**src/rtl/relay_bus_pkg.sv**
```systemverilog
// Shared types and sizes for the register-unit data-bus protocol.
package relay_bus_pkg;

  localparam int N    = 8;
  localparam int NREG = 8;

  typedef enum logic [2:0] {
    REG_A  = 3'd0,
    REG_B  = 3'd1,
    REG_C  = 3'd2,
    REG_D  = 3'd3,
    REG_M1 = 3'd4,
    REG_M2 = 3'd5,
    REG_X  = 3'd6,
    REG_Y  = 3'd7
  } reg_idx_t;

  typedef enum logic [2:0] {
    ST_IDLE    = 3'd0,
    ST_SELECT  = 3'd1,
    ST_STROBE  = 3'd2,
    ST_RELEASE = 3'd3,
    ST_DONE    = 3'd4
  } mov_state_t;

endpackage

```
**src/rtl/bus_phase_timer.sv**
```systemverilog
// Phase timer: counts cycles spent in a timed phase and flags the last one.
module bus_phase_timer #(
  parameter int W = 2
) (
  input  logic         i_clk,
  input  logic         i_rst_n,
  input  logic         i_clear,
  input  logic         i_en,
  input  logic [W-1:0] i_limit,
  output logic         o_tc
);

  logic [W-1:0] r_count;

  // Count up while the phase is active; restart from zero whenever a phase begins.
  always_ff @(posedge i_clk) begin
    if (!i_rst_n) begin
      r_count <= '0;
    end else if (i_clear) begin
      r_count <= '0;
    end else if (i_en) begin
      r_count <= r_count + 1'b1;
    end
  end

  assign o_tc = i_en && (r_count == (i_limit - 1'b1));

endmodule

```
**src/rtl/mov8_bus_driver.sv**
```systemverilog
// Drives one register-to-register move: select source onto the bus, let it
// settle, pulse the destination load, hold, then release and report done.
module mov8_bus_driver
  import relay_bus_pkg::*;
#(
  parameter int N      = relay_bus_pkg::N,
  parameter int NREG   = relay_bus_pkg::NREG,
  parameter int SETTLE = 2,
  parameter int HOLD   = 1
) (
  input  logic                    i_clk,
  input  logic                    i_rst_n,
  input  logic                    i_start,
  input  logic [2:0]              i_src_idx,
  input  logic [2:0]              i_dst_idx,
  input  logic [NREG-1:0][N-1:0]  i_src_data,
  output logic [N-1:0]            o_bus_data,
  output logic                    o_bus_drive,
  output logic [NREG-1:0]         o_sel,
  output logic [NREG-1:0]         o_ld,
  output logic [NREG-1:0]         o_led_sel,
  output logic [NREG-1:0]         o_led_ld,
  output logic                    o_busy,
  output logic                    o_done
);

  localparam int MAXPH = (SETTLE > HOLD) ? SETTLE : HOLD;
  localparam int PW    = $clog2(MAXPH + 1);

  mov_state_t    r_state;
  logic [2:0]    r_dst;
  logic          w_counting;
  logic          w_clear;
  logic          w_tc;
  logic [PW-1:0] w_limit;

  assign w_counting = (r_state == ST_SELECT) || (r_state == ST_RELEASE);
  assign w_clear    = !w_counting || w_tc;
  assign w_limit    = (r_state == ST_RELEASE) ? PW'(HOLD) : PW'(SETTLE);

  bus_phase_timer #(.W(PW)) u_timer (
    .i_clk   (i_clk),
    .i_rst_n (i_rst_n),
    .i_clear (w_clear),
    .i_en    (w_counting),
    .i_limit (w_limit),
    .o_tc    (w_tc)
  );

  // Move sequencer; outputs are set on the edge that enters each state.
  always_ff @(posedge i_clk) begin
    if (!i_rst_n) begin
      r_state     <= ST_IDLE;
      r_dst       <= '0;
      o_bus_data  <= '0;
      o_bus_drive <= 1'b0;
      o_sel       <= '0;
      o_ld        <= '0;
      o_busy      <= 1'b0;
      o_done      <= 1'b0;
    end else begin
      case (r_state)
        ST_IDLE, ST_DONE: begin
          o_done <= 1'b0;
          if (i_start) begin
            r_state     <= ST_SELECT;
            r_dst       <= i_dst_idx;
            o_bus_data  <= i_src_data[i_src_idx];
            o_bus_drive <= 1'b1;
            o_sel       <= NREG'(1) << i_src_idx;
            o_busy      <= 1'b1;
          end else begin
            r_state <= ST_IDLE;
          end
        end
        ST_SELECT: begin
          if (w_tc) begin
            r_state <= ST_STROBE;
            o_ld    <= NREG'(1) << r_dst;
          end
        end
        ST_STROBE: begin
          o_ld <= '0;
          if (HOLD > 0) begin
            r_state <= ST_RELEASE;
          end else begin
            r_state     <= ST_DONE;
            o_bus_data  <= '0;
            o_bus_drive <= 1'b0;
            o_sel       <= '0;
            o_busy      <= 1'b0;
            o_done      <= 1'b1;
          end
        end
        ST_RELEASE: begin
          if (w_tc) begin
            r_state     <= ST_DONE;
            o_bus_data  <= '0;
            o_bus_drive <= 1'b0;
            o_sel       <= '0;
            o_busy      <= 1'b0;
            o_done      <= 1'b1;
          end
        end
        default: begin
          r_state <= ST_IDLE;
        end
      endcase
    end
  end

  assign o_led_sel = o_sel;
  assign o_led_ld  = o_ld;

endmodule

```
**config.mk**
```make
export PLATFORM = ihp-sg13g2
export DESIGN_NAME = mov8_bus_driver
export DESIGN_NICKNAME = d
export VERILOG_FILES = /design/src/rtl/relay_bus_pkg.sv /design/src/rtl/bus_phase_timer.sv /design/src/rtl/mov8_bus_driver.sv
export SDC_FILE = /design/constraint.sdc
export NUM_CORES = 1
export LEC_CHECK = 0
export ABC_AREA = 1
export CORE_MARGIN = 20
export CORE_UTILIZATION = 50
export CTS_BUF_LIST = sg13g2_buf_8
export CTS_CLUSTER_DIAMETER = 150
export DETAILED_ROUTE_END_ITERATION = 7
export DONT_BUFFER_PORTS = 1
export GPL_TIMING_DRIVEN = 0
export HOLD_SLACK_MARGIN = 0.12
export PLACE_DENSITY = 0.67
export SETUP_SLACK_MARGIN = 0.1
export SKIP_CTS_REPAIR_TIMING = 1
export SLEW_MARGIN = 20
export SYNTH_ARGS = -nofsm -noshare
export SYNTH_HDL_FRONTEND = slang
export SYNTH_HIERARCHICAL = 1
export SYNTH_SLANG_ARGS = --single-unit
```
**constraint.sdc**
```tcl
create_clock -name i_clk -period 2.1 [get_ports i_clk]
set_input_delay 0.42 -clock i_clk [delete_from_list [all_inputs] [get_ports i_clk]]
set_output_delay 0.42 -clock i_clk [all_outputs]
set_load 0.02 [all_outputs]
```
**ihp-sg13g2_excerpts/config.mk**
```make
# Excerpt of ihp-sg13g2/config.mk
# The design's config.mk overrides what is set with ?=.
export DONT_USE_CELLS += \
sg13g2_lgcp_1 \
sg13g2_sighold \
sg13g2_slgcp_1 \
sg13g2_dfrbp_2
export IO_PLACER_V ?= Metal2
export IO_PLACER_H ?= Metal3
export MIN_ROUTING_LAYER    ?= Metal2
export MAX_ROUTING_LAYER    ?= Metal5
```
**ihp-sg13g2_excerpts/tech.lef**
```lef
# Excerpt of ihp-sg13g2/lef/sg13g2_tech.lef
LAYER Metal1
  TYPE ROUTING ;
  DIRECTION HORIZONTAL ;
  PITCH 0.42 ;
  WIDTH 0.16 ;
END Metal1
LAYER Metal2
  TYPE ROUTING ;
  DIRECTION VERTICAL ;
  PITCH 0.48 ;
  WIDTH 0.20 ;
END Metal2
LAYER Metal3
  TYPE ROUTING ;
  DIRECTION HORIZONTAL ;
  PITCH 0.42 ;
  WIDTH 0.20 ;
END Metal3
LAYER Metal4
  TYPE ROUTING ;
  DIRECTION VERTICAL ;
  PITCH 0.48 ;
  WIDTH 0.20 ;
END Metal4
LAYER Metal5
  TYPE ROUTING ;
  DIRECTION HORIZONTAL ;
  PITCH 0.42 ;
  WIDTH 0.20 ;
END Metal5
# Excerpt of ihp-sg13g2/lef/sg13g2_stdcell.lef
SITE CoreSite
  CLASS CORE ;
  SIZE 0.48 BY 3.78 ;
END CoreSite
```
**ihp-sg13g2_excerpts/setRC.tcl**
```tcl
# Excerpt of ihp-sg13g2/setRC.tcl
# kohm/um and pF/um, for estimates until the routed wires are extracted.
set_layer_rc -layer Metal2 -resistance 2.53519E-03 -capacitance 1.69121E-04
set_layer_rc -layer Metal3 -resistance 1.54329E-03 -capacitance 1.82832E-04
set_layer_rc -layer Metal4 -resistance 6.31424E-04 -capacitance 1.66454E-04
set_layer_rc -layer Metal5 -resistance 6.84051E-04 -capacitance 8.57431E-05
set_wire_rc -signal -resistance 2.07259E-03 -capacitance 1.73072E-04
set_wire_rc -clock -resistance 2.48603E-03 -capacitance 1.44812E-04
```
**ihp-sg13g2_excerpts/cells.lib**
```liberty
/* Parts of the Liberty data used for synthesis and timing (excerpt, values as in the source). It
   holds, for a selection of cell families, the type with the most instances after synthesis. Some
   cells of the worst setup path after synthesis are included. Delay tables are given for some arcs
   of that path. Further tables are examples, with their first few index points only. Other cells,
   attributes and tables are omitted. */
/* ihp-sg13g2/lib/sg13g2_stdcell_typ_1p20V_25C.lib */
library (sg13g2_stdcell_typ_1p20V_25C) {
  delay_model : table_lookup;
  capacitive_load_unit (1,pf);
  leakage_power_unit : "1pW";
  time_unit : "1ns";
  voltage_unit : "1V";
  input_threshold_pct_fall : 50;
  input_threshold_pct_rise : 50;
  nom_temperature : 25;
  nom_voltage : 1.2;
  output_threshold_pct_fall : 50;
  output_threshold_pct_rise : 50;
  slew_lower_threshold_pct_fall : 20;
  slew_lower_threshold_pct_rise : 20;
  slew_upper_threshold_pct_fall : 80;
  slew_upper_threshold_pct_rise : 80;
  operating_conditions (sg13g2_stdcell_typ_1p20V_25C) {
    process : 1;
    temperature : 25;
    voltage : 1.2;
  }
  power_lut_template (POWER_7x7ds1) {
    variable_1 : input_transition_time;
    variable_2 : total_output_net_capacitance;
  }
  lu_table_template (TIMING_DELAY_7x7ds1) {
    variable_1 : input_net_transition;
    variable_2 : total_output_net_capacitance;
  }
  power_lut_template (passive_POWER_7x1ds1) {
    variable_1 : input_transition_time;
  }
  cell (sg13g2_a21oi_1) {
    area : 9.072;
    cell_leakage_power : 114.477;
    pin (Y) {
      direction : "output";
      function : "!((A1*A2)+B1)";
    }
    pin (A1) {
      direction : "input";
      capacitance : 0.00301392;
      rise_capacitance : 0.00298592;
      fall_capacitance : 0.00304192;
    }
    pin (A2) {
      direction : "input";
      capacitance : 0.00304949;
      rise_capacitance : 0.00309582;
      fall_capacitance : 0.00300316;
    }
    pin (B1) {
      direction : "input";
      capacitance : 0.00287829;
      rise_capacitance : 0.0029488;
      fall_capacitance : 0.00280779;
    }
  }
  cell (sg13g2_dfrbpq_1) {
    area : 48.9888;
    cell_leakage_power : 510.516;
    pin (Q) {
      direction : "output";
      function : "IQ";
      timing () {
        related_pin : "CLK";
        timing_sense : non_unate;
        timing_type : rising_edge;
        cell_rise (TIMING_DELAY_7x7ds1) {
          index_1 ("0.0186, 0.0966, 0.174, 0.3294, 0.6408, 1.263, 2.5074");
          index_2 ("0.001, 0.0234, 0.039, 0.0648, 0.108, 0.18, 0.3");
          values ( \
            "0.156312, 0.221556, 0.264872, 0.336742, 0.456284, 0.655461, 0.98727", \
            "0.193883, 0.259702, 0.303134, 0.374646, 0.494267, 0.693571, 1.02603", \
            "0.219552, 0.28525, 0.328671, 0.400172, 0.519756, 0.718981, 1.05283", \
            "0.258003, 0.323679, 0.367198, 0.438686, 0.558207, 0.75734, 1.0894", \
            "0.313349, 0.378983, 0.422406, 0.494019, 0.613563, 0.812697, 1.14462", \
            "0.389671, 0.455303, 0.498808, 0.570266, 0.689911, 0.889149, 1.22102", \
            "0.492522, 0.55849, 0.601935, 0.673454, 0.793027, 0.992345, 1.32417" \
          );
        }
      }
    }
    pin (CLK) {
      direction : "input";
      capacitance : 0.00276968;
      rise_capacitance : 0.00296935;
      fall_capacitance : 0.00253673;
      internal_power () {
        rise_power (passive_POWER_7x1ds1) {
          index_1 ("0.0186, 0.0966, 0.174");
          values ( \
            "0.0110468, 0.0106605, 0.0106869" \
          );
        }
      }
    }
    pin (D) {
      direction : "input";
      capacitance : 0.00141962;
      rise_capacitance : 0.00140953;
      fall_capacitance : 0.00142972;
    }
    pin (RESET_B) {
      direction : "input";
      capacitance : 0.00508666;
      rise_capacitance : 0.00509659;
      fall_capacitance : 0.00507838;
    }
    ff (IQ,IQN) {
      clear : "RESET_B'";
      clocked_on : "CLK";
      next_state : "D";
    }
  }
  cell (sg13g2_inv_1) {
    area : 5.4432;
    cell_leakage_power : 63.0032;
    pin (Y) {
      direction : "output";
      function : "!(A)";
    }
    pin (A) {
      direction : "input";
      capacitance : 0.00286745;
      rise_capacitance : 0.0029192;
      fall_capacitance : 0.00281571;
    }
  }
  cell (sg13g2_nand2_1) {
    area : 7.2576;
    cell_leakage_power : 81.2456;
    pin (Y) {
      direction : "output";
      function : "!(A*B)";
      internal_power () {
        related_pin : "B";
        rise_power (POWER_7x7ds1) {
          index_1 ("0.0186, 0.0966");
          index_2 ("0.001, 0.0234");
          values ( \
            "0.00191815, 0.00206323", \
            "0.00176814, 0.00192937" \
          );
        }
      }
    }
    pin (A) {
      direction : "input";
      capacitance : 0.00288593;
      rise_capacitance : 0.00292764;
      fall_capacitance : 0.00284422;
    }
    pin (B) {
      direction : "input";
      capacitance : 0.00297812;
      rise_capacitance : 0.00309603;
      fall_capacitance : 0.0028602;
    }
  }
  cell (sg13g2_nand2_2) {
    area : 10.8864;
    pin (Y) {
      direction : "output";
      function : "!(A*B)";
      timing () {
        related_pin : "A";
        timing_sense : negative_unate;
        timing_type : combinational;
        cell_fall (TIMING_DELAY_7x7ds1) {
          index_1 ("0.0186, 0.0966, 0.174, 0.3294, 0.6408, 1.263, 2.5074");
          index_2 ("0.001, 0.0468, 0.078, 0.1296, 0.216, 0.36, 0.6");
          values ( \
            "0.027759, 0.128487, 0.194985, 0.3049, 0.488909, 0.795165, 1.30555", \
            "0.0486642, 0.169885, 0.237191, 0.347275, 0.531201, 0.837848, 1.34838", \
            "0.0604594, 0.205843, 0.277278, 0.388975, 0.572965, 0.879277, 1.39052", \
            "0.0763355, 0.262417, 0.345925, 0.467489, 0.655471, 0.962134, 1.4726", \
            "0.099341, 0.346731, 0.452737, 0.598365, 0.809961, 1.12933, 1.64114", \
            "0.131764, 0.467953, 0.607116, 0.796369, 1.05556, 1.42464, 1.97195", \
            "0.178595, 0.631576, 0.82412, 1.07624, 1.41814, 1.88283, 2.53313" \
          );
        }
      }
    }
    pin (A) {
      direction : "input";
      capacitance : 0.00559162;
      rise_capacitance : 0.00568422;
      fall_capacitance : 0.00549903;
    }
    pin (B) {
      direction : "input";
      capacitance : 0.00571313;
      rise_capacitance : 0.00595231;
      fall_capacitance : 0.00547395;
    }
  }
  cell (sg13g2_nor2_1) {
    area : 7.2576;
    cell_leakage_power : 82.9235;
    pin (Y) {
      direction : "output";
      function : "!(A+B)";
      timing () {
        related_pin : "B";
        timing_sense : negative_unate;
        timing_type : combinational;
        cell_fall (TIMING_DELAY_7x7ds1) {
          index_1 ("0.0186, 0.0966, 0.174, 0.3294, 0.6408, 1.263, 2.5074");
          index_2 ("0.001, 0.0234, 0.039, 0.0648, 0.108, 0.18, 0.3");
          values ( \
            "0.0219387, 0.0737406, 0.108211, 0.165142, 0.260506, 0.419373, 0.68405", \
            "0.0431965, 0.119781, 0.157191, 0.215366, 0.310773, 0.469518, 0.734276", \
            "0.0545436, 0.154157, 0.198188, 0.261703, 0.359724, 0.518755, 0.783124", \
            "0.0688692, 0.205559, 0.262306, 0.339533, 0.449556, 0.615191, 0.880689", \
            "0.0873237, 0.280785, 0.358076, 0.459941, 0.597672, 0.790102, 1.0737", \
            "0.10902, 0.384406, 0.495475, 0.63532, 0.822689, 1.06863, 1.40788", \
            "0.131103, 0.515321, 0.67762, 0.882984, 1.14255, 1.48329, 1.92656" \
          );
        }
      }
    }
    pin (A) {
      direction : "input";
      capacitance : 0.00304068;
      rise_capacitance : 0.00301218;
      fall_capacitance : 0.00306918;
    }
    pin (B) {
      direction : "input";
      capacitance : 0.00291906;
      rise_capacitance : 0.00299277;
      fall_capacitance : 0.00284534;
    }
  }
}
```
; ---- Use of the excerpt's cells after synthesis
[synth_cells_by_type]
columns = cell, count, area_um2
row1 = nand2_1, 46, 333.8
row2 = nor2_1, 36, 261.3
row3 = dfrbpq_1, 34, 1665.6
row4 = a21oi_1, 31, 281.2
row5 = inv_1, 23, 125.2
row6 = nand2_2, 10, 108.9
row7 = types not in the excerpt (18), 128, 1226.0
row8 = total, 308, 4002.0

; ---- Cell delays on the worst setup path before layout
; OpenSTA, ideal clock, no wires.
[synth_path_start]
path_kind = reg-to-reg
launch_clk_at_ns = 0.0000
[synth_path_arcs]
columns = cell, arc, edges, in_slew_ns, output_load_pF, cell_delay_ns, t_out_ns
row1 = dfrbpq_1, CLK to Q, rise to rise, 0.0000, 0.0179, 0.1965, 0.1965
row2 = inv_4, A to Y, rise to fall, 0.0820, 0.0083, 0.0354, 0.2318
row3 = nor2_2, B to Y, fall to rise, 0.0233, 0.0265, 0.1106, 0.3424
row4 = nand2_2, A to Y, rise to fall, 0.1262, 0.0275, 0.1287, 0.4711
row5 = inv_4, A to Y, fall to rise, 0.1064, 0.0060, 0.0372, 0.5083
row6 = nand2_2, B to Y, rise to fall, 0.0294, 0.0083, 0.0531, 0.5614
row7 = nand3_1, A to Y, fall to rise, 0.0383, 0.0029, 0.0375, 0.5989
row8 = nand2_1, A to Y, rise to fall, 0.0378, 0.0055, 0.0556, 0.6546
row9 = nor2b_2, A to Y, fall to rise, 0.0553, 0.0120, 0.0747, 0.7292
row10 = nand3_1, C to Y, rise to fall, 0.0726, 0.0135, 0.1526, 0.8819
row11 = and2_1, A to X, fall to fall, 0.1454, 0.0036, 0.1098, 0.9916
row12 = buf_4, A to X, fall to fall, 0.0266, 0.0272, 0.0845, 1.0761
row13 = a22oi_1, A1 to Y, fall to rise, 0.0357, 0.0030, 0.0720, 1.1481
row14 = nor2_1, B to Y, rise to fall, 0.0680, 0.0014, 0.0367, 1.1848
[synth_path_end]
arrival_ns = 1.1848
required_ns = 1.9762
path_slack_ns = 0.7914

==> metrics.txt <==
status complete, no violations; Fin. Hold Viols 0; initial antenna violation count 0; YS warnings 4; Worst Max-Slew Pin Slew 0.245 ns; Root Buffer buf_8; max-fanout violation count 0; Hold/Removal Path Class register to register; vias in the first global route 2111; CP delay by family, top simple AND/OR/NAND/NOR gates; final core utilization 0.616; final WL 9550 um; Initial Util 0.539; # IOs 116; Worst path most repeated cell nand2_2; CTS H-Tree Depth 3; sw frac 0.196; Critical Path Fanout Max 8; Internal Power 0.00130 W; Antenna diodes 0; setup TNS 0 ns; Peak supply drop 0.00373 V; part of the power in registers 0.588; largest net degree at the start of global routing 9; WP data required 2.15 ns; clock network power share 0.313; RSZ-0062 raised after global routing false; share of post-route cells with drive strength above 1 0.109; WL/cell 25.9 um; fin. max-slew vios 0; Synth Cell Area 4000 um^2; drt pass-1 iters 4; LEAKAGE 194 nW; die width 129 um; Sink Count 34; post-DR vias/cell 5.44; setup slack, reg-to-reg 0.48 ns; power per cell area 354 nW/um^2; Routability Congestion 0.561; CP cell instances inv_4 -> nor2_2 -> nand2_2 -> inv_4 -> nand2_2 -> nand2_2 -> nor2b_2 -> nand3_1 -> and2_1 -> buf_4 -> buf_1 -> a22oi_1 -> nor2_1; first-pass GRT wire length 14600 um; syn_area_per_cell 13.0 um^2; Final Instance Area 4570 um^2; Synth Register Bits 34; placed cell area 4330 um^2; CTS tree built; data arrival time of the critical path 1.67 ns; DRT iter0 DRCs 91; Slowest-stage cell, CP dfrbpq_1; CTS buffer count 9; Gate power share 0.099; Area Overhead vs Synth 14.3%; Critical Path End Type register; CP Class register to register; FP Rows 22; Yosys cell types 24; Clock Path Buffers 2; sequential area share after synthesis 0.416; ANT nets after route 0; Setup crit start kind register; Clock Latency Late Sink 0.17 ns; Nets 437; CP bufs+invs 4; CP peak stage delay 0.21 ns; Synth Instances 308; final worst path period share 0.772; fmax 0.617 GHz; area of the die 16800 um^2; Clock Skew 0.00181 ns; DPL Wire Length 8110 um; Congestion Overflow GR 0; Worst-path clk slew 0.03 ns; Final min period 1.62 ns; Tapcell Cnt 0; DRC viols 0; Vias 2001; worst relative slew slack 0.902; core area 7420 um^2; port bufs 0; Setup-failing EPs final 0; MaxCap Viol Count 0; Sw Pwr 0.000317 W; chip height 129 um; gr usage total 0.0830
[Yosys cell counts (all sizes together)]
master | instances | area (um^2)
nor2b | 22 | 203
a22oi | 15 | 163
dfrbpq | 34 | 1670
nand2 | 56 | 443
a21oi | 31 | 281
or3 | 1 | 12.7
nand3 | 23 | 209
o21ai | 21 | 191
inv | 29 | 187
nor3 | 5 | 52.6
nor2 | 40 | 305
tiehi | 2 | 14.5
nand2b | 1 | 9.07
and2 | 1 | 9.07
buf | 27 | 258
[logic make-up (layout without fill, tap and decap cells)]
group | count (synthesis) | in the layout | synth area share
DFF | 34 | 34 | 0.416
buffers and inverters | 56 | 84 | 0.111
other | 2 | 34 | 0.00363
AOI/OAI and AO/OA | 67 | 67 | 0.159
and+or+nand+nor | 149 | 149 | 0.311
[worst register-to-register path, stage by stage, from the launching register on]
cell	delay, ns
dfrbpq_1	0.21
inv_4	0.04
nor2_2	0.13
nand2_2	0.15
inv_4	0.07
nand2_2	0.06
nand2_2	0.03
nor2b_2	0.13
nand3_1	0.19
and2_1	0.12
buf_4	0.07
buf_1	0.14
a22oi_1	0.11
nor2_1	0.04
[cell type report]
| class | instances | area (um^2) |
|---|---|---|
| fillers | 433 | 2850 |
| multi-input cells | 216 | 1880 |
| plain buffers | 27 | 258 |
| inverters | 29 | 187 |
| flip-flops and latches | 34 | 1670 |
| tie cells | 34 | 247 |
| repair buffers | 13 | 94.3 |
| clock inverters | 6 | 32.7 |
| clock buffers | 9 | 212 |
[cell usage in the layout, fill, tap and decap left out]
master,count
nand2_1,46
buf_8,11
inv_4,5
nor2b_1,21
nor3_2,1
dfrbpq_1,34
nor3_1,4
nand2_2,10
inv_1,29
o21ai_1,21
nor2_1,36
nand3_1,23
a21oi_1,31
nor2b_2,1
nor2_2,4
buf_4,3
buf_1,31
inv_2,1
buf_2,4
or3_1,1
a22oi_1,15
and2_1,1
tiehi,34
nand2b_1,1
[power groups by stage]
| stage | clock network, W | registers, W | logic, W |
|---|---|---|---|
| 2_1_floorplan | 0 | 0.000953 | 0.000127 |
| 3_3_place_gp | 0 | 0.000961 | 0.000151 |
| 3_5_place_dp | 0 | 0.000961 | 0.000160 |
| 4_1_cts | 0.000516 | 0.000954 | 0.000161 |
| 5_1_grt | 0.000542 | 0.000956 | 0.000183 |
| 6_report | 0.000507 | 0.000953 | 0.000161 |
[layer usage]
metal	vias to the layer above	wire, um	share of wire	global-route usage
Metal4	0	237	0.025	0
Metal5	-	0	0	0
Metal2	860	4910	0.51	0.212
Metal1	1101	-	-	-
Metal3	40	4400	0.46	0.131
[registers in the layout (all words and copies together), names as in the netlist]
register / count
u_timer/r_count: 2
o_ld: 8
r_state: 3
r_dst: 3
o_led_sel: 8
o_busy: 1
o_done: 1
o_bus_data: 8
[through the flow]
step           hold WS, ns  std cells  worst slack [ns]  total power, W
2_1_floorplan        0.293        340             0.791         0.00108
3_3_place_gp         0.312        340             0.621         0.00111
3_5_place_dp         0.317        353             0.480         0.00112
4_1_cts              0.325        368             0.468         0.00163
5_1_grt              0.335        368             0.315         0.00168
6_report             0.322        368             0.478         0.00162
[path summary, 6_finish.rpt]
path                      startpoint               endpoint  depth (start not counted)
max          r_state[0]$_SDFFE_PN0P_   o_ld[6]$_SDFFE_PN0P_                         13
max reg2reg  r_state[0]$_SDFFE_PN0P_   o_ld[6]$_SDFFE_PN0P_                         13
min            r_dst[2]$_SDFFE_PN0P_  r_dst[2]$_SDFFE_PN0P_                          2
min reg2reg    r_dst[2]$_SDFFE_PN0P_  r_dst[2]$_SDFFE_PN0P_                          2
Power figures use the tool's default switching activity.
